This design was run with modified .lib files in place of the original ASAP7 PDK's. Gate delays, capacitances and power were changed (see the excerpt below), so these are not the results of the original ASAP7. The PDK's .lef, .gds and wire RC files are unchanged.

## src/rtl/radiometer_cal_sequencer_pkg.sv

```systemverilog
// ---------------------------------------------------------------------------
// radiometer_cal_sequencer_pkg
// Shared definitions for the radiometer calibration sequencer:
//   - cal_state_t   : sequencer FSM states (IDLE, SETTLE, INTEGRATE, OUTPUT)
//   - PHASE_*       : encoding of the calibration phase carried on result_tag
//   - sat_limit()   : largest magnitude a signed accumulator of a given width
//                     may hold (symmetric, so +/- limits have equal size)
// ---------------------------------------------------------------------------
package radiometer_cal_sequencer_pkg;

    typedef enum logic [1:0] {
        IDLE      = 2'd0,
        SETTLE    = 2'd1,
        INTEGRATE = 2'd2,
        OUTPUT    = 2'd3
    } cal_state_t;

    localparam logic PHASE_ANTENNA = 1'b0;
    localparam logic PHASE_NOISE   = 1'b1;

    // Symmetric saturation bound: 2^(w-1)-1, so the most negative code is
    // never produced and the result can always be negated safely downstream.
    function automatic longint sat_limit(input int acc_w);
        return (longint'(1) << (acc_w - 1)) - longint'(1);
    endfunction

endpackage

```

## src/rtl/radiometer_cal_sequencer_if.sv

```systemverilog
// ---------------------------------------------------------------------------
// radiometer_cal_sequencer_if
// Valid/ready result channel of the calibration sequencer.
//   result_valid : producer has a completed window result
//   result_ready : consumer accepts when valid && ready
//   result_data  : signed Dicke difference (ACC_W bits)
//   result_tag   : phase of the window, 0 = antenna, 1 = noise
// Modports: master (sequencer side), slave (consumer side).
// ---------------------------------------------------------------------------
interface radiometer_cal_sequencer_if #(
    parameter int ACC_W = 24
);
    logic                    result_valid;
    logic                    result_ready;
    logic signed [ACC_W-1:0] result_data;
    logic                    result_tag;

    modport master (
        output result_valid,
        output result_data,
        output result_tag,
        input  result_ready
    );

    modport slave (
        input  result_valid,
        input  result_data,
        input  result_tag,
        output result_ready
    );
endinterface

```

## src/rtl/radiometer_dicke_accumulator.sv

```systemverilog
// ---------------------------------------------------------------------------
// radiometer_dicke_accumulator
// Edge detector, switch-period counter and saturating up/down accumulator
// for one Dicke integration window.
//   clk, clr    : clock, asynchronous active-high reset
//   start       : one-cycle pulse, clears the window (counter, acc, arming)
//   enable      : high while the sequencer is integrating
//   switch_pwm  : Dicke switch reference
//   demod       : demodulated feed bit
//   window_done : combinational, high on the edge that closes the window
//   acc_value   : signed running difference, saturating at +/-(2^(ACC_W-1)-1)
// ---------------------------------------------------------------------------
module radiometer_dicke_accumulator
    import radiometer_cal_sequencer_pkg::*;
#(
    parameter int INTEG_PERIODS = 1024,
    parameter int ACC_W         = 24
) (
    input  logic                    clk,
    input  logic                    clr,
    input  logic                    start,
    input  logic                    enable,
    input  logic                    switch_pwm,
    input  logic                    demod,
    output logic                    window_done,
    output logic signed [ACC_W-1:0] acc_value
);

    localparam logic signed [ACC_W-1:0] ACC_MAX     = ACC_W'(sat_limit(ACC_W));
    localparam logic signed [ACC_W-1:0] ACC_MIN     = -ACC_MAX;
    localparam logic        [15:0]      LAST_PERIOD = 16'(INTEG_PERIODS - 1);

    logic                    pwm_d;
    logic                    pwm_rise;
    logic                    armed;
    logic [15:0]             period_cnt;
    logic signed [ACC_W-1:0] acc_next;

    // The window is framed by switch edges: the first rising edge seen while
    // integrating arms the window (and is not counted), then the window runs
    // over whole switch periods and closes on the INTEG_PERIODS-th edge.
    // The closing edge sample belongs to the next period, so it is not added.
    assign pwm_rise    = switch_pwm & ~pwm_d;
    assign window_done = enable & armed & pwm_rise & (period_cnt == LAST_PERIOD);

    // Next accumulator value for this sample: +1 in the switch-high half,
    // -1 in the switch-low half, only when demod is set, clamped at the
    // symmetric limits instead of wrapping.
    always_comb begin
        acc_next = acc_value;
        if (demod) begin
            if (switch_pwm) begin
                if (acc_value != ACC_MAX) begin
                    acc_next = acc_value + ACC_W'(1);
                end
            end else if (acc_value != ACC_MIN) begin
                acc_next = acc_value - ACC_W'(1);
            end
        end
    end

    // Registered switch copy for edge detection, plus window arming, period
    // counting and accumulation. Outside integration everything holds, which
    // discards samples taken while the result is waiting for the consumer.
    always_ff @(posedge clk or posedge clr) begin
        if (clr) begin
            pwm_d      <= 1'b0;
            armed      <= 1'b0;
            period_cnt <= '0;
            acc_value  <= '0;
        end else begin
            pwm_d <= switch_pwm;
            if (start) begin
                armed      <= 1'b0;
                period_cnt <= '0;
                acc_value  <= '0;
            end else if (enable) begin
                if (!armed) begin
                    if (pwm_rise) begin
                        armed     <= 1'b1;
                        acc_value <= acc_next;
                    end
                end else if (!window_done) begin
                    if (pwm_rise) begin
                        period_cnt <= period_cnt + 16'd1;
                    end
                    acc_value <= acc_next;
                end
            end
        end
    end

endmodule

```

## src/rtl/radiometer_cal_sequencer.sv

```systemverilog
// ---------------------------------------------------------------------------
// radiometer_cal_sequencer
// Sequences Dicke radiometer integration windows: settle after each phase
// change, integrate over INTEG_PERIODS switch periods, then hand the signed
// difference to the consumer over a valid/ready channel.
//   clk            : system clock
//   clr            : asynchronous active-high reset
//   run            : level, keep sequencing windows while high
//   switch_pwm     : Dicke switch reference (synchronous to clk)
//   demod          : demodulated feed bit (synchronous to clk)
//   noise_diode_en : calibration noise diode drive (registered)
//   busy           : high in every state except IDLE
//   result         : radiometer_cal_sequencer_if.master result channel
// Build option: define RADIOMETER_CAL_NOISE_EN to alternate antenna and
// noise-diode windows; without it every window is an antenna window,
// noise_diode_en and result_tag are tied low and no phase register exists.
// ---------------------------------------------------------------------------
module radiometer_cal_sequencer
    import radiometer_cal_sequencer_pkg::*;
#(
    parameter int INTEG_PERIODS = 1024,
    parameter int SETTLE_CYCLES = 64,
    parameter int ACC_W         = 24
) (
    input  logic                        clk,
    input  logic                        clr,
    input  logic                        run,
    input  logic                        switch_pwm,
    input  logic                        demod,
    output logic                        noise_diode_en,
    output logic                        busy,
    radiometer_cal_sequencer_if.master  result
);

    // A zero settle time still spends one cycle in SETTLE.
    localparam logic [15:0] SETTLE_LAST =
        (SETTLE_CYCLES == 0) ? 16'd0 : 16'(SETTLE_CYCLES - 1);

    cal_state_t              state;
    logic [15:0]             settle_cnt;
    logic                    window_start;
    logic                    window_done;
    logic                    handshake;
    logic signed [ACC_W-1:0] acc_value;

`ifdef RADIOMETER_CAL_NOISE_EN
    logic phase;
    logic next_phase;
    assign next_phase = (phase == PHASE_NOISE) ? PHASE_ANTENNA : PHASE_NOISE;
`else
    assign noise_diode_en     = 1'b0;
    assign result.result_tag  = PHASE_ANTENNA;
`endif

    // The accumulator is cleared on the last SETTLE cycle so it starts the
    // integration from zero.
    assign window_start = (state == SETTLE) && (settle_cnt == SETTLE_LAST);
    assign handshake    = result.result_valid && result.result_ready;

    radiometer_dicke_accumulator #(
        .INTEG_PERIODS (INTEG_PERIODS),
        .ACC_W         (ACC_W)
    ) u_accumulator (
        .clk         (clk),
        .clr         (clr),
        .start       (window_start),
        .enable      (state == INTEGRATE),
        .switch_pwm  (switch_pwm),
        .demod       (demod),
        .window_done (window_done),
        .acc_value   (acc_value)
    );

    // Sequencer FSM with registered outputs. run is only consulted in IDLE
    // and at the result handshake, so dropping it mid-window still lets the
    // window finish and be delivered. The result is captured once at window
    // close and held untouched until the consumer takes it.
    always_ff @(posedge clk or posedge clr) begin
        if (clr) begin
            state               <= IDLE;
            settle_cnt          <= '0;
            busy                <= 1'b0;
            result.result_valid <= 1'b0;
            result.result_data  <= '0;
`ifdef RADIOMETER_CAL_NOISE_EN
            phase               <= PHASE_ANTENNA;
            noise_diode_en      <= 1'b0;
            result.result_tag   <= PHASE_ANTENNA;
`endif
        end else begin
            case (state)
                IDLE: begin
                    if (run) begin
                        state      <= SETTLE;
                        settle_cnt <= '0;
                        busy       <= 1'b1;
`ifdef RADIOMETER_CAL_NOISE_EN
                        noise_diode_en <= (phase == PHASE_NOISE);
`endif
                    end
                end
                SETTLE: begin
                    if (window_start) begin
                        state <= INTEGRATE;
                    end else begin
                        settle_cnt <= settle_cnt + 16'd1;
                    end
                end
                INTEGRATE: begin
                    if (window_done) begin
                        state               <= OUTPUT;
                        result.result_valid <= 1'b1;
                        result.result_data  <= acc_value;
`ifdef RADIOMETER_CAL_NOISE_EN
                        result.result_tag   <= phase;
`endif
                    end
                end
                OUTPUT: begin
                    if (handshake) begin
                        result.result_valid <= 1'b0;
                        if (run) begin
                            state      <= SETTLE;
                            settle_cnt <= '0;
`ifdef RADIOMETER_CAL_NOISE_EN
                            phase          <= next_phase;
                            noise_diode_en <= (next_phase == PHASE_NOISE);
`endif
                        end else begin
                            state <= IDLE;
                            busy  <= 1'b0;
`ifdef RADIOMETER_CAL_NOISE_EN
                            noise_diode_en <= 1'b0;
`endif
                        end
                    end
                end
                default: begin
                    state <= IDLE;
                end
            endcase
        end
    end

endmodule

```

## src/flat_wrapper.sv

```systemverilog
// flat-port wrapper written by rule: the top's interface ports become plain ports
module radiometer_cal_sequencer_flat import radiometer_cal_sequencer_pkg::*;
#(
    parameter int INTEG_PERIODS = 1024,
    parameter int SETTLE_CYCLES = 64,
    parameter int ACC_W         = 24
)
  (clk, clr, run, switch_pwm, demod, noise_diode_en, busy, result_result_valid, result_result_data, result_result_tag, result_result_ready);
  radiometer_cal_sequencer_if #(.ACC_W(ACC_W)) result_i ();
  input  logic clk;
  input  logic clr;
  input  logic run;
  input  logic switch_pwm;
  input  logic demod;
  output logic noise_diode_en;
  output logic busy;
  output wire logic [$bits(result_i.result_valid)-1:0] result_result_valid;
  output wire logic [$bits(result_i.result_data)-1:0] result_result_data;
  output wire logic [$bits(result_i.result_tag)-1:0] result_result_tag;
  input wire logic [$bits(result_i.result_ready)-1:0] result_result_ready;
  assign result_result_valid = result_i.result_valid;
  assign result_result_data = result_i.result_data;
  assign result_result_tag = result_i.result_tag;
  assign result_i.result_ready = result_result_ready;
  radiometer_cal_sequencer #(.INTEG_PERIODS(INTEG_PERIODS), .SETTLE_CYCLES(SETTLE_CYCLES), .ACC_W(ACC_W)) u_core (.clk(clk), .clr(clr), .run(run), .switch_pwm(switch_pwm), .demod(demod), .noise_diode_en(noise_diode_en), .busy(busy), .result(result_i));
endmodule
```

## config.mk

```make
export PLATFORM = asap7
export DESIGN_NAME = radiometer_cal_sequencer_flat
export DESIGN_NICKNAME = d
export VERILOG_FILES = /design/src/rtl/radiometer_cal_sequencer_pkg.sv /design/src/rtl/radiometer_cal_sequencer_if.sv /design/src/rtl/radiometer_dicke_accumulator.sv /design/src/rtl/radiometer_cal_sequencer.sv /design/src/flat_wrapper.sv
export SDC_FILE = /design/constraint.sdc
export NUM_CORES = 1
export LEC_CHECK = 0
export BUFFER_PORTS_ARGS = -buffer_cell BUFx2_ASAP7_75t_R
export CAP_MARGIN = 15
export CORE_MARGIN = 3
export CORE_UTILIZATION = 56
export CORNER = TC
export DETAILED_ROUTE_END_ITERATION = 8
export PLACE_DENSITY = 0.83
export SLEW_MARGIN = 20
export SYNTH_ARGS = -nofsm -noshare
export SYNTH_HDL_FRONTEND = slang
export SYNTH_SLANG_ARGS = --single-unit
export TC_NLDM_LIB_FILES = /design/modified/asap7sc7p5t_AO_RVT_TT_nldm_211120.lib /design/modified/asap7sc7p5t_INVBUF_RVT_TT_nldm_220122.lib /design/modified/asap7sc7p5t_OA_RVT_TT_nldm_211120.lib /design/modified/asap7sc7p5t_SIMPLE_RVT_TT_nldm_211120.lib /design/modified/asap7sc7p5t_SEQ_RVT_TT_nldm_220123.lib
```

## constraint.sdc

```tcl
# times in ps, capacitances in fF
create_clock -name clk -period 460 [get_ports clk]
set_clock_uncertainty 5 [all_clocks]
set_input_delay 23 -clock clk [delete_from_list [all_inputs] [get_ports clk]]
set_output_delay 23 -clock clk [all_outputs]
set_load 0.5 [all_outputs]
```

## asap7_excerpts/config.mk

```make
# Some lines of asap7/config.mk
# A value set with ?= is a default, which the design's own settings replace.
export DONT_USE_CELLS          = *x1p*_ASAP7* *xp*_ASAP7*
export DONT_USE_CELLS          += SDF* ICG*
export IO_PLACER_H             ?= M4
export IO_PLACER_V             ?= M5
export MIN_ROUTING_LAYER       ?= M2
export MIN_CLK_ROUTING_LAYER   ?= M4
export MAX_ROUTING_LAYER       ?= M7
```

## asap7_excerpts/tech.lef

```lef
# Some lines of asap7/lef/asap7_tech_1x_201209.lef
LAYER M2
  TYPE ROUTING ;
  DIRECTION HORIZONTAL ;
  WIDTH 0.018 ;
  PITCH 0.045 0.036 ;
END M2
LAYER M3
  TYPE ROUTING ;
  DIRECTION VERTICAL ;
  PITCH 0.036 ;
  WIDTH 0.018 ;
END M3
LAYER M4
  TYPE ROUTING ;
  DIRECTION HORIZONTAL ;
  PITCH 0.048 ;
  WIDTH 0.024 ;
END M4
LAYER M5
  TYPE ROUTING ;
  DIRECTION VERTICAL ;
  PITCH 0.048 ;
  WIDTH 0.024 ;
END M5
LAYER M6
  TYPE ROUTING ;
  DIRECTION HORIZONTAL ;
  PITCH 0.064 ;
  WIDTH 0.032 ;
END M6
LAYER M7
  TYPE ROUTING ;
  DIRECTION VERTICAL ;
  PITCH 0.064 ;
  WIDTH 0.032 ;
  TYPE ROUTING ;
  DIRECTION VERTICAL ;
END M7
# Some lines of asap7/lef/asap7sc7p5t_28_R_1x_220121a.lef
SITE asap7sc7p5t
  CLASS CORE ;
  SIZE 0.054 BY 0.270 ;
END asap7sc7p5t
```

## asap7_excerpts/setRC.tcl

```tcl
# Some lines of asap7/setRC.tcl
# kohm/um and fF/um, for estimates until the routed wires are extracted.
set_layer_rc -layer M2 -resistance 4.62311E-02 -capacitance 1.84542E-01
set_layer_rc -layer M3 -resistance 3.63251E-02 -capacitance 1.53955E-01
set_layer_rc -layer M4 -resistance 2.03083E-02 -capacitance 1.89434E-01
set_layer_rc -layer M5 -resistance 1.93005E-02 -capacitance 1.71593E-01
set_layer_rc -layer M6 -resistance 1.18619E-02 -capacitance 1.76146E-01
set_layer_rc -layer M7 -resistance 1.25311E-02 -capacitance 1.47030E-01
set_wire_rc -signal -resistance 3.23151E-02 -capacitance 1.73323E-01
set_wire_rc -clock -resistance 5.13971E-02 -capacitance 1.44549E-01
```

## asap7_excerpts/modified/cells.lib

```liberty
/* modified .lib (not the original values) */
/* An excerpt, not the whole library; the values are the modified ones that the flow read. Cells:
   for some kinds of gate, the type with the most instances after synthesis (run 1). Some cells of
   the worst setup path after synthesis (run 1) are included. Some of that path's arcs have their
   delay table, with only the index points near the path's slews and loads. Where several tables fit
   an arc's edges, the slowest sets its delay; tables that set no delay on this path are left out.
   Further tables are examples, with their first few index points only. Units and nominal
   conditions, the same in each file, are given once. Everything else is left out. */
/* /design/modified/asap7sc7p5t_AO_RVT_TT_nldm_211120.lib (modified) */
library (asap7sc7p5t_AO_RVT_TT_nldm_211120) {
  delay_model : table_lookup;
  capacitive_load_unit (1,ff);
  leakage_power_unit : "1pW";
  time_unit : "1ps";
  voltage_unit : "1V";
  nom_voltage : 0.7;
  lu_table_template (delay_template_7x7_x1) {
    variable_1 : input_net_transition;
    variable_2 : total_output_net_capacitance;
  }
  cell (AO21x1_ASAP7_75t_R) {
    area : 0.08748;
    leakage_power () {
      value : 84.9331;
    }
    pin (Y) {
      direction : output;
      function : "(A1 * A2) + (B)";
      timing () {
        related_pin : "A1";
        timing_sense : positive_unate;
        timing_type : combinational;
        cell_rise (delay_template_7x7_x1) {
          index_1 ("5, 10, 20");
          index_2 ("0.72, 1.44, 2.88");
          values ( \
            "16.8285, 20.1315, 26.1334", \
            "17.9467, 21.2481, 27.2445", \
            "20.0007, 23.3056, 29.3142" \
          );
        }
      }
    }
    pin (A1) {
      direction : input;
      capacitance : 0.422579;
    }
    pin (A2) {
      direction : input;
      capacitance : 0.433215;
    }
    pin (B) {
      direction : input;
      capacitance : 0.43376;
    }
  }
}
/* /design/modified/asap7sc7p5t_INVBUF_RVT_TT_nldm_220122.lib (modified) */
library (asap7sc7p5t_INVBUF_RVT_TT_nldm_211120) {
  lu_table_template (delay_template_7x7_x1) {
    variable_1 : input_net_transition;
    variable_2 : total_output_net_capacitance;
  }
  power_lut_template (power_template_7x7_x1) {
    variable_1 : input_transition_time;
    variable_2 : total_output_net_capacitance;
  }
  cell (BUFx2_ASAP7_75t_R) {
    area : 0.0729;
    leakage_power () {
      value : 126.876;
    }
    pin (Y) {
      direction : output;
      function : "A";
      timing () {
        related_pin : "A";
        timing_sense : positive_unate;
        timing_type : combinational;
        cell_rise (delay_template_7x7_x1) {
          index_1 ("5, 10");
          index_2 ("1.44, 2.88");
          values ( \
            "16.4535, 19.6749", \
            "18.1807, 21.3344" \
          );
        }
      }
      internal_power () {
        related_pin : "A";
        rise_power (power_template_7x7_x1) {
          index_1 ("5, 10, 20");
          index_2 ("1.44, 2.88, 5.76");
          values ( \
            "0.278069, 0.291366, 0.303374", \
            "0.272237, 0.28443, 0.298029", \
            "0.260098, 0.267882, 0.276613" \
          );
        }
      }
    }
    pin (A) {
      direction : input;
      capacitance : 0.443452;
    }
  }
  cell (INVx1_ASAP7_75t_R) {
    area : 0.04374;
    leakage_power () {
      value : 41.9502;
    }
    pin (Y) {
      direction : output;
      function : "!A";
      timing () {
        related_pin : "A";
        timing_sense : negative_unate;
        timing_type : combinational;
        cell_rise (delay_template_7x7_x1) {
          index_1 ("5, 10, 20");
          index_2 ("0.72, 1.44, 2.88");
          values ( \
            "7.45972, 10.6286, 16.8215", \
            "9.39531, 12.5452, 18.6979", \
            "12.5207, 16.4901, 22.8578" \
          );
        }
      }
    }
    pin (A) {
      direction : input;
      capacitance : 0.464946;
    }
  }
}
/* /design/modified/asap7sc7p5t_OA_RVT_TT_nldm_211120.lib (modified) */
library (asap7sc7p5t_OA_RVT_TT_nldm_211120) {
  lu_table_template (delay_template_7x7_x1) {
    variable_1 : input_net_transition;
    variable_2 : total_output_net_capacitance;
  }
  power_lut_template (power_template_7x7_x1) {
    variable_1 : input_transition_time;
    variable_2 : total_output_net_capacitance;
  }
  cell (OA21x2_ASAP7_75t_R) {
    area : 0.10206;
    leakage_power () {
      value : 145.814;
    }
    pin (Y) {
      direction : output;
      function : "(A1 * B) + (A2 * B)";
      timing () {
        related_pin : "A1";
        timing_sense : positive_unate;
        timing_type : combinational;
        cell_rise (delay_template_7x7_x1) {
          index_1 ("5, 10, 20");
          index_2 ("1.44, 2.88");
          values ( \
            "30.2903, 35.5863", \
            "32.4743, 37.7667", \
            "37.228, 42.4401" \
          );
        }
      }
      internal_power () {
        related_pin : "B";
        when : "(!A1 * A2)";
        rise_power (power_template_7x7_x1) {
          index_1 ("5, 10, 20");
          index_2 ("1.44, 2.88");
          values ( \
            "0.221405, 0.232105", \
            "0.216685, 0.227062", \
            "0.211351, 0.216155" \
          );
        }
      }
    }
    pin (A1) {
      direction : input;
      capacitance : 0.399372;
    }
    pin (A2) {
      direction : input;
      capacitance : 0.421122;
    }
    pin (B) {
      direction : input;
      capacitance : 0.412311;
    }
  }
}
/* /design/modified/asap7sc7p5t_SIMPLE_RVT_TT_nldm_211120.lib (modified) */
library (asap7sc7p5t_SIMPLE_RVT_TT_nldm_211120) {
  lu_table_template (delay_template_7x7_x1) {
    variable_1 : input_net_transition;
    variable_2 : total_output_net_capacitance;
  }
  cell (AND2x2_ASAP7_75t_R) {
    area : 0.08748;
    pin (Y) {
      direction : output;
      function : "(A * B)";
      timing () {
        related_pin : "B";
        timing_sense : positive_unate;
        timing_type : combinational;
        cell_rise (delay_template_7x7_x1) {
          index_1 ("5, 10, 20, 40");
          index_2 ("1.44, 2.88");
          values ( \
            "19.7751, 23.4597", \
            "21.4628, 25.1403", \
            "24.5719, 28.2223", \
            "29.7693, 33.5089" \
          );
        }
      }
    }
    pin (A) {
      direction : input;
      capacitance : 0.367328;
    }
    pin (B) {
      direction : input;
      capacitance : 0.400005;
    }
  }
  cell (AND4x1_ASAP7_75t_R) {
    area : 0.10206;
    leakage_power () {
      value : 77.3874;
    }
    pin (Y) {
      direction : output;
      function : "(A * B * C * D)";
    }
    pin (A) {
      direction : input;
      capacitance : 0.451911;
    }
    pin (B) {
      direction : input;
      capacitance : 0.419916;
    }
    pin (C) {
      direction : input;
      capacitance : 0.417471;
    }
    pin (D) {
      direction : input;
      capacitance : 0.431512;
    }
  }
  cell (FAx1_ASAP7_75t_R) {
    area : 0.20412;
    leakage_power () {
      value : 144.289;
    }
    pin (CON) {
      direction : output;
      function : "(!A * !B) + (!A * !CI) + (!B * !CI)";
      timing () {
        related_pin : "A";
        timing_sense : negative_unate;
        timing_type : combinational;
        cell_rise (delay_template_7x7_x1) {
          index_1 ("5, 10, 20");
          index_2 ("0.72, 1.44");
          values ( \
            "28.3668, 36.688", \
            "30.7296, 39.1303", \
            "34.9577, 43.3478" \
          );
        }
      }
    }
    pin (SN) {
      direction : output;
      function : "(A * B * !CI) + (A * !B * CI) + (!A * B * CI) + (!A * !B * !CI)";
    }
    pin (A) {
      direction : input;
      capacitance : 1.38849;
    }
    pin (B) {
      direction : input;
      capacitance : 1.5175;
    }
    pin (CI) {
      direction : input;
      capacitance : 1.13579;
    }
  }
  cell (NAND2x1_ASAP7_75t_R) {
    area : 0.08748;
    leakage_power () {
      value : 130.467;
    }
    pin (Y) {
      direction : output;
      function : "(!A) + (!B)";
      timing () {
        related_pin : "A";
        timing_sense : negative_unate;
        timing_type : combinational;
        cell_rise (delay_template_7x7_x1) {
          index_1 ("5, 10, 20");
          index_2 ("0.72, 1.44");
          values ( \
            "14.7355, 18.9446", \
            "17.1713, 21.5187", \
            "22.366, 26.6314" \
          );
        }
      }
    }
    pin (A) {
      direction : input;
      capacitance : 0.901067;
    }
    pin (B) {
      direction : input;
      capacitance : 0.901201;
    }
  }
  cell (NOR2x1_ASAP7_75t_R) {
    area : 0.08748;
    leakage_power () {
      value : 86.1659;
    }
    pin (Y) {
      direction : output;
      function : "(!A * !B)";
      timing () {
        related_pin : "A";
        timing_sense : negative_unate;
        timing_type : combinational;
        cell_rise (delay_template_7x7_x1) {
          index_1 ("5, 10");
          index_2 ("0.72, 1.44, 2.88");
          values ( \
            "10.9205, 14.2217, 20.7252", \
            "12.6897, 16.017, 22.5543" \
          );
        }
      }
    }
    pin (A) {
      direction : input;
      capacitance : 0.86117;
    }
    pin (B) {
      direction : input;
      capacitance : 0.874775;
    }
  }
  cell (OR2x2_ASAP7_75t_R) {
    area : 0.08748;
    pin (Y) {
      direction : output;
      function : "(A) + (B)";
      timing () {
        related_pin : "B";
        timing_sense : positive_unate;
        timing_type : combinational;
        cell_fall (delay_template_7x7_x1) {
          index_1 ("20, 40");
          index_2 ("1.44, 2.88, 5.76");
          values ( \
            "38.5236, 43.352, 51.3879", \
            "46.9052, 51.8061, 59.8828" \
          );
        }
      }
    }
    pin (A) {
      direction : input;
      capacitance : 0.481381;
    }
    pin (B) {
      direction : input;
      capacitance : 0.494726;
    }
  }
  cell (OR3x1_ASAP7_75t_R) {
    area : 0.08748;
    leakage_power () {
      value : 127.435;
    }
    pin (Y) {
      direction : output;
      function : "(A) + (B) + (C)";
      timing () {
        related_pin : "C";
        timing_sense : positive_unate;
        timing_type : combinational;
        cell_fall (delay_template_7x7_x1) {
          index_1 ("20, 40");
          index_2 ("1.44, 2.88");
          values ( \
            "49.0036, 57.3587", \
            "54.2534, 62.6663" \
          );
        }
      }
    }
    pin (A) {
      direction : input;
      capacitance : 0.561934;
    }
    pin (B) {
      direction : input;
      capacitance : 0.525409;
    }
    pin (C) {
      direction : input;
      capacitance : 0.525681;
    }
  }
  cell (TIEHIx1_ASAP7_75t_R) {
    area : 0.04374;
    leakage_power () {
      value : 1.18372;
    }
    pin (H) {
      direction : output;
      function : "1";
    }
  }
  cell (XNOR2x2_ASAP7_75t_R) {
    area : 0.16038;
    leakage_power () {
      value : 208.153;
    }
    pin (Y) {
      direction : output;
      function : "(A * B) + (!A * !B)";
    }
    pin (A) {
      direction : input;
      capacitance : 0.797577;
    }
    pin (B) {
      direction : input;
      capacitance : 0.771085;
    }
  }
  cell (XOR2x2_ASAP7_75t_R) {
    area : 0.16038;
    pin (Y) {
      direction : output;
      function : "(A * !B) + (!A * B)";
      timing () {
        related_pin : "B";
        timing_sense : negative_unate;
        timing_type : combinational;
        when : "A";
        cell_rise (delay_template_7x7_x1) {
          index_1 ("20, 40, 80");
          index_2 ("1.44, 2.88");
          values ( \
            "47.929, 52.7425", \
            "55.3919, 60.2889", \
            "66.042, 70.8528" \
          );
        }
      }
    }
    pin (A) {
      direction : input;
      capacitance : 0.755086;
    }
    pin (B) {
      direction : input;
      capacitance : 0.797065;
    }
  }
}
/* /design/modified/asap7sc7p5t_SEQ_RVT_TT_nldm_220123.lib (modified) */
library (asap7sc7p5t_SEQ_RVT_TT_nldm_220123) {
  lu_table_template (delay_template_7x7) {
    variable_1 : input_net_transition;
    variable_2 : total_output_net_capacitance;
  }
  power_lut_template (passive_power_template_7x1) {
    variable_1 : input_transition_time;
  }
  cell (DFFASRHQNx1_ASAP7_75t_R) {
    area : 0.37908;
    leakage_power () {
      value : 204.874;
    }
    pin (QN) {
      direction : output;
      function : "IQN";
      timing () {
        related_pin : "CLK";
        timing_sense : non_unate;
        timing_type : rising_edge;
        cell_fall (delay_template_7x7) {
          index_1 ("5, 10, 20");
          index_2 ("0.72, 1.44, 2.88");
          values ( \
            "55.4553, 61.621, 71.2491", \
            "57.2695, 63.4494, 73.0821", \
            "60.8283, 67.0099, 76.6446" \
          );
        }
      }
    }
    pin (CLK) {
      direction : input;
      capacitance : 0.453641;
      internal_power () {
        when : "(!D * !RESETN * !SETN * !QN)";
        rise_power (passive_power_template_7x1) {
          index_1 ("5, 10, 20");
          values ( \
            "0.352458, 0.348623, 0.342181" \
          );
        }
      }
    }
    pin (D) {
      direction : input;
      capacitance : 0.550445;
    }
    pin (RESETN) {
      direction : input;
      capacitance : 0.724994;
    }
    pin (SETN) {
      direction : input;
      capacitance : 1.05786;
    }
    ff (IQN,IQNN) {
      clear : "!SETN";
      clocked_on : "CLK";
      next_state : "!D";
      preset : "!RESETN";
    }
  }
}
```

# results with the modified .lib
==> Cells and area after synthesis (run 1), for the excerpt's cell types <==
{ "synth_cell_usage": {"columns": ["cell_type", "n", "total_area_um2"], "rows": [
  ["BUFx2", 99, 7.217],
  ["DFFASRHQNx1", 86, 32.601],
  ["INVx1", 64, 2.799],
  ["OA21x2", 55, 5.613],
  ["OR3x1", 46, 4.024],
  ["NAND2x1", 42, 3.674],
  ["AO21x1", 37, 3.237],
  ["AND4x1", 28, 2.858],
  ["AND2x2", 26, 2.274],
  ["OR2x2", 14, 1.225],
  ["XNOR2x2", 13, 2.085],
  ["NOR2x1", 11, 0.962],
  ["XOR2x2", 9, 1.443],
  ["FAx1", 1, 0.204],
  ["TIEHIx1", 1, 0.044],
  ["other types (18)", 148, 17.336],
  ["all cells", 680, 87.597]
]} }

==> Cell delays on the worst setup path before layout (run 1) <==
No wires, ideal clock.
{ "synth_launch": {"kind": "reg2reg", "launch_clk_at_ps": 0.0} }
{ "synth_arcs": {"columns": ["cell_type", "arc", "edge_in_out", "input_slew_ps", "fanout", "load_cap_fF", "cell_delay_ps"], "rows": [
  ["DFFASRHQNx1", "CLK to QN", "rise to fall", 0.0, 3, 2.06, 63.9],
  ["OR5x1", "C to Y", "fall to fall", 34.2, 3, 1.82, 78.1],
  ["OR5x1", "E to Y", "fall to fall", 34.4, 4, 2.19, 83.3],
  ["OR4x1", "C to Y", "fall to fall", 37.9, 2, 1.39, 65.3],
  ["OR2x2", "B to Y", "fall to fall", 26.9, 4, 2.41, 44.7],
  ["OR3x1", "C to Y", "fall to fall", 20.9, 4, 2.41, 54.9],
  ["XOR2x2", "B to Y", "fall to rise", 33.2, 1, 0.40, 49.3],
  ["AND2x2", "B to Y", "rise to rise", 11.2, 1, 0.55, 19.6]
]} }
{ "synth_path_end": {"arrival_ps": 459.1, "required_ps": 435.1, "slack_ps": -24.0} }

# results with the modified .lib
==> results_dict.tcl, run 1 <==
set metrics [dict create \
    outcome "finished, final reports clean" \
    critPathLaunchType "flop" \
    crit_slowest_cell "OR5x1" \
    syn-cell-area_um2 87.6 \
    worst_slew_pin_slew_ps 143 \
    grt_pass1_vias 5749 \
    worstPathArrival_ps 496 \
    grt_first_pass_wirelength_um 2910 \
    place.gp.congestion 0.590 \
    grt_max_degree 48 \
    cts_tree "built" \
    post-place-ws_ps 7.76 \
    setup_viol 0 \
    wire_per_inst_um 2.13 \
    r2r-start "u_core.u_accumulator.period_cnt[2]" \
    power_density_nw_per_um2 8730 \
    numCtsBuffers 9 \
    synth_seq_cells 86 \
    fin_crit_sh_pct 98.6 \
    grt-ovfl-total 0 \
    relSlewSlack_pct 55.4 \
    fin_util_pct 62.5 \
    synth-simple-area-share_pct 26.7 \
    synth_comb_area_leader "simple AND/OR/NAND/NOR gates" \
    m3_length_um 928 \
    cts_root_buf "BUFx4" \
    cts_resized 0 \
    synth_warnings 1 \
    period_needed_ps 453 \
    ys_types 33 \
    post_drt_via_cell_ratio 7.74 \
    fmax_mhz 2210 \
    synth_compound_area_share_pct 20.3 \
    yosysSeqAreaShare_pct 37.2 \
    crit_cells 7 \
    slew_violations 0 \
    r2r_end "u_core.u_accumulator.period_cnt[14]" \
    num_vias 6579 \
    total_power_uw 827 \
    syn_inst 680 \
    dr_wl_m4_um 210 \
    cp_num_buf_inv 0 \
    clock_latency_ps 62 \
    rows 45 \
    drc_errors 0 \
    rsz0062_at_grt "true" \
    ioPinCount 34 \
    grtUsageTotal_pct 6.36 \
    holdPathStages 4 \
    n_fill_cell 768 \
    cts_sinks 86 \
    cp.required_ps 502 \
    drt-initial-drc-count 125 \
    dp.cells 823 \
    max-cap-violations 0 \
    holdPathEnd "u_core.busy" \
    nets 762 \
    crit_path_cell_trace "OR5x1, OR5x1, OR4x1, OR2x2, OR3x1, XOR2x2, AND2x2" \
    dp_hpwl_um 1340 \
    initial_core_util_pct 57.8 \
    slowest_delay_ps 74 \
    clk_pin_slew_worst_paths_ps 25 \
    synth_adder_area_share_pct 0.233 \
    reg2reg_slack_ps 7 \
    hp-class "input pin to flop" \
    die_h_um 18.5 \
    crit_family "simple AND/OR/NAND/NOR gates" \
    hold_violations 0 \
    syn_avg_cell_area_um2 0.129 \
    reg2reg_depth 7 \
    worstPathMaxFanout 4 \
    finalNonFillerCells 850 \
    n_antenna_cell 0 \
    dieArea_um2 342 \
    wirelength_um 1810 \
    die_w_um 18.5 \
    core-area_um2 152 \
    layout_setup_ws_ps 6.55 \
    h-tree-depth 3 \
    cpMostUsedCell "OR5x1" \
    p_leak_nw 65.9 \
    cts_buffer_depth 2 \
    final_antenna_net_count 0 \
    area_growth_pct 8.09 \
    ir_drop_v 0.00250 \
    wirelength_m2_um 629 \
    drive_gt1_share_pct 28.8 \
    hold_start "run" \
    synthXorXnorAreaFrac_pct 4.03 \
    path_class "flop to flop" \
    port_buffers 31 \
    dr.pass1.iters 4 \
    end_kind "flop" \
]
-- synth_stat cells --
master       instances  area share [%]
OAI22x1              2            0.33
AO31x2               3            0.80
OA31x2               1            0.25
OR2x2               14             1.4
DFFASRHQNx1         86              37
OR3x1               46             4.6
NAND3x1              3            0.55
BUFx2               99             8.2
AO221x1              2            0.33
TIELOx1              1           0.050
OR5x1               11             1.5
AO21x1              37             3.7
FAx1                 1            0.23
XOR2x2               9             1.6
NOR2x1              11             1.1
AOI221x1             1            0.23
AND3x1              28             2.8
AND4x1              28             3.3
AND2x2              26             2.6
XNOR2x2             13             2.4
OR4x1               25             2.9
NOR3x1               5            0.92
NAND2x1             42             4.2
OA211x2              4            0.53
AOI21x1             13             1.7
INVx1               64             3.2
AOI211x1             4            0.80
AND5x1               7            0.93
OAI21x1             26             3.5
TIEHIx1              1           0.050
AO32x1               6            0.80
OA21x2              55             6.4
AO22x1               6            0.90
-- cells by family (layout without fill, tap and decap cells) --
family	count (synthesis)	after routing
adder cells (fa/ha/maj)	1	1
XOR/XNOR	22	22
AND/OR/NAND/NOR	246	246
buffers and inverters	163	157
other	2	88
flip-flops	86	86
AO/OA/AOI/OAI	160	160
-- worst max path at each step --
stage,startpoint,endpoint,slack (ps)
after global routing,u_core.u_accumulator.period_cnt[2],u_core.u_accumulator.period_cnt[14],-2
after global placement,u_core.u_accumulator.period_cnt[2],u_core.u_accumulator.period_cnt[14],17
after floorplan,u_core.u_accumulator.period_cnt[2],u_core.u_accumulator.period_cnt[14],-15
after CTS,u_core.u_accumulator.period_cnt[2],u_core.u_accumulator.period_cnt[14],5
after detailed placement,u_core.u_accumulator.period_cnt[3],u_core.u_accumulator.period_cnt[14],8
final,u_core.u_accumulator.period_cnt[2],u_core.u_accumulator.period_cnt[14],7
-- layout by cell type, fill, tap and decap left out, drive strengths merged, types with 4 or more instances in the layout --
| cell type | synthesis | layout |
|---|---|---|
| OR4 | 25 | 25 |
| AO21 | 37 | 37 |
| NOR2 | 11 | 11 |
| AO22 | 6 | 6 |
| TIEHI | 1 | 86 |
| AO32 | 6 | 6 |
| DFFASRHQN | 86 | 86 |
| BUF | 99 | 86 |
| OAI21 | 26 | 26 |
| OR3 | 46 | 46 |
| NOR3 | 5 | 5 |
| AND3 | 28 | 28 |
| OR2 | 14 | 14 |
| OA21 | 55 | 55 |
| AOI211 | 4 | 4 |
| INV | 64 | 70 |
| AOI21 | 13 | 13 |
| XOR2 | 9 | 9 |
| OR5 | 11 | 11 |
| AND2 | 26 | 26 |
| AND5 | 7 | 7 |
| NAND2 | 42 | 42 |
| XNOR2 | 13 | 13 |
| OA211 | 4 | 4 |
| AND4 | 28 | 28 |
-- worst register-to-register path: stages (launching register included) --
cell         delay [ps]
DFFASRHQNx1          67
OR5x1                74
OR5x1                65
OR4x1                65
OR2x2                40
OR3x1                53
XOR2x2               50
AND2x2               20
-- metrics by stage --
step                area, um^2  hold WS [ps]  TNS, ps
floorplan                 91.4          7.00    -14.7
global placement          92.1          31.5        0
detailed placement        92.1          31.7        0
CTS                       94.4          8.02        0
global route              94.7          6.37    -2.42
finish                    94.7          10.3        0
-- layer usage --
layer,share of wire [%],track usage (%),vias up
M3,51,12.9,553
M6,0,0,0
M7,0,0,-
M4,12,0.965,33
M1,-,-,2378
M5,2.2,1.80,2
M2,35,15.0,3613
-- power by group --
| part | total (mW) | switching, mW | leakage, nW | internal, mW |
|---|---|---|---|---|
| registers | 0.321 | 0.0493 | 9.37 | 0.271 |
| clock network | 0.141 | 0.0771 | 1.54 | 0.0643 |
| logic | 0.365 | 0.152 | 55.0 | 0.213 |
-- final cells by class --
class                   instances  area, um^2  area share, %
flip-flops and latches         86        32.6           34.4
repair buffers                 77        6.17           6.51
inverters                      64        2.83           2.99
tie cells                      88        3.85           4.07
clock buffers                   9       0.919          0.970
well taps                      90        2.62           2.77
multi-input cells             429        44.9           47.4
clock inverters                 7       0.802          0.847
-- flip-flops by register name, indices dropped and copies added, names as in the netlist --
| name | count |
|---|---|
| u_core.settle_cnt | 16 |
| u_core.u_accumulator.acc_value | 24 |
| u_core.busy | 1 |
| u_core.result.result_data | 24 |
| u_core.state | 2 |
| u_core.u_accumulator.pwm_d | 1 |
| u_core.result.result_valid | 1 |
| u_core.u_accumulator.armed | 1 |
| u_core.u_accumulator.period_cnt | 16 |
-- repair_timing --
action,in CTS,in global routing
setup buffers,0,3
endpoints found under the hold margin,50,0
hold buffers,8,0
setup endpoints to repair,0,3
(Power assumes the default switching activity.)
==> inputs of run 2 (changes only) <==
--- a/config.mk
+++ b/config.mk
@@ -12,6 +12,7 @@
 export CORNER = TC
 export DETAILED_ROUTE_END_ITERATION = 8
 export PLACE_DENSITY = 0.83
+export RECOVER_POWER = 100
 export SLEW_MARGIN = 20
 export SYNTH_ARGS = -nofsm -noshare
 export SYNTH_HDL_FRONTEND = slang
# results with the modified .lib
==> run 2 against run 1 <==
  * The run now ends with slew limit unresolved
  * Largest power group unchanged
  * Sequential share of layout area is essentially flat
  * Critical path depth is the same
  * Utilization shrank 0.087 points
  * Final cell count is the same
  * Worst setup slack lost 0.098 ps
  * First-iteration DRC count is the same
  * Combinational power is essentially flat
  * Worst hold slack gained 0.060 ps
  * Total power is essentially flat
  * Via count shrank 0.21%
  * Critical path type unchanged
  * Clock power is essentially flat
==> results_dict.tcl, run 2 (same netlist as run 1, synthesis figures left out) <==
set metrics [dict create \
    worst_slew_pin_slew_ps 404 \
    ioPinCount 34 \
    reg2reg_slack_ps 6 \
    n_fill_cell 774 \
    crit_slowest_cell "OR5x1" \
    reg.largest.list "u_core.result.result_data (24), u_core.u_accumulator.acc_value (24)" \
    dieArea_um2 342 \
    hold_violations 0 \
    dp_hpwl_um 1340 \
    switching_share_pct 33.7 \
    grt_max_degree 48 \
    period_needed_ps 454 \
    busiest_layer "M2" \
    cts_buffer_depth 2 \
    final_antenna_net_count 0 \
    slowest_delay_ps 74 \
    grt-ovfl-total 0 \
    numCtsBuffers 9 \
    crit_family "simple AND/OR/NAND/NOR gates" \
    setup_viol 0 \
    use_m2_pct 15.0 \
    port_buffers 31 \
    fin_setup_tns_ps 0 \
    dp.cells 823 \
    wirelength_um 1810 \
    core-area_um2 152 \
    dr.pass1.iters 4 \
    initial_core_util_pct 57.8 \
    worstPathArrival_ps 496 \
    die_w_um 18.5 \
    hp-class "input pin to flop" \
    grt_first_pass_wirelength_um 2910 \
    slew_violations 48 \
    cts_tree "built" \
    ir_drop_v 0.00250 \
    most-common-layout-cells "DFFASRHQNx1, TIEHIx1, INVx1" \
    holdPathStages 4 \
    power.switching_uw 278 \
    finalNonFillerCells 850 \
    drt-initial-drc-count 125 \
    r2r_end "u_core.u_accumulator.period_cnt[14]" \
    r2r-start "u_core.u_accumulator.period_cnt[2]" \
    n_antenna_cell 0 \
    seqCellArea_um2 32.6 \
    grtUsageTotal_pct 6.36 \
    total_power_uw 826 \
    crit_cells 7 \
    end_kind "flop" \
    worstPathMaxFanout 4 \
    h-tree-depth 3 \
    place.gp.congestion 0.590 \
    nets 762 \
    outcome "finished with violations" \
    grtUsagem4_pct 0.965 \
    design_area_um2 94.6 \
    pwr-share-seq_pct 38.8 \
    fin_crit_sh_pct 98.6 \
    fin_util_pct 62.4 \
    grt_pass1_vias 5749 \
    cp_num_buf_inv 0 \
    post_drt_via_cell_ratio 7.72 \
    rows 45 \
    num_vias 6565 \
    cp-endpoint "u_core.u_accumulator.period_cnt[14]" \
    power_density_nw_per_um2 8740 \
    reg2reg_depth 7 \
    cts_sinks 86 \
    max-cap-violations 0 \
    wire_per_inst_um 2.13 \
    violations "slew limit" \
    p_comb_share_pct 44.1 \
    use_m3_pct 12.9 \
    cp.required_ps 502 \
    clk_pin_slew_worst_paths_ps 25 \
    clock_latency_ps 62 \
    detailed_place.area_um2 92.1 \
    die_h_um 18.5 \
    pwr-share-clk_pct 17.1 \
    area_growth_pct 7.94 \
    crit_path_cell_trace "OR5x1, OR5x1, OR4x1, OR2x2, OR3x1, XOR2x2, AND2x2" \
    layout_setup_ws_ps 6.45 \
    critPathLaunchType "flop" \
    post-place-ws_ps 7.76 \
    cpMostUsedCell "OR5x1" \
    drc_errors 0 \
    p_int_uw 548 \
    startpoint "u_core.u_accumulator.period_cnt[2]" \
    path_class "flop to flop" \
    relSlewSlack_pct -26.3 \
    p_leak_nw 65.5 \
    multi_input_area_um2 44.9 \
    drive_gt1_share_pct 28.7 \
    cts_root_buf "BUFx4" \
    fmax_mhz 2200 \
    rsz0062_at_grt "true" \
    hold_ws_ps 10.3 \
]
run 2: cell count changes in the layout (fill, tap and decap cells not counted):
cell   change
BUFx2      +7
BUFx3      -7
INVx1      +1
INVx3      -1
run 2: worst min-delay path, cell delays in order:
cell and delay [ps]:
BUFx2 14, BUFx2 18, AO21x1 18, OA21x2 22
run 2: how the worst min path moves through the flow:
stage / end / startpoint
global route: u_core.busy / run
global placement: u_core.u_accumulator.pwm_d / switch_pwm
floorplan: u_core.u_accumulator.pwm_d / switch_pwm
CTS: u_core.busy / run
finish: u_core.busy / run
detailed placement: u_core.u_accumulator.pwm_d / switch_pwm
run 2: power groups by stage:
stage          clock network [mW]  registers [mW]  logic, mW
2_1_floorplan                   0           0.299      0.368
3_3_place_gp                    0           0.324      0.349
3_5_place_dp                    0           0.325      0.354
4_1_cts                     0.143           0.319      0.357
5_1_grt                     0.149           0.323      0.377
6_report                    0.141           0.321      0.364
run 2: cell type report:
cell class / instances / share of cell area (%)
Multi-Input combinational cell: 429 / 47.5
Tie cell: 88 / 4.07
Clock inverter: 7 / 0.848
Clock buffer: 9 / 0.971
Inverter: 64 / 2.96
Tap cell: 90 / 2.78
Sequential cell: 86 / 34.5
Timing Repair Buffer: 77 / 6.41
run 2: what timing repair did:
action / 4_1_cts / 5_1_grt
endpoints found under the setup margin: 0 / 3
endpoints found under the hold margin: 50 / 0
setup buffers: 0 / 3
hold buffers: 8 / 0
gates resized for setup: 0 / 0
run 2: metal layers:
| metal | vias up | part of all wire, % | wire, um |
|---|---|---|---|
| M4 | 33 | 12 | 210 |
| M6 | 0 | 0 | 0 |
| M2 | 3597 | 35 | 630 |
| M3 | 555 | 51 | 928 |
| M5 | 2 | 2.2 | 39 |
| M1 | 2378 | - | - |
| M7 | - | 0 | 0 |
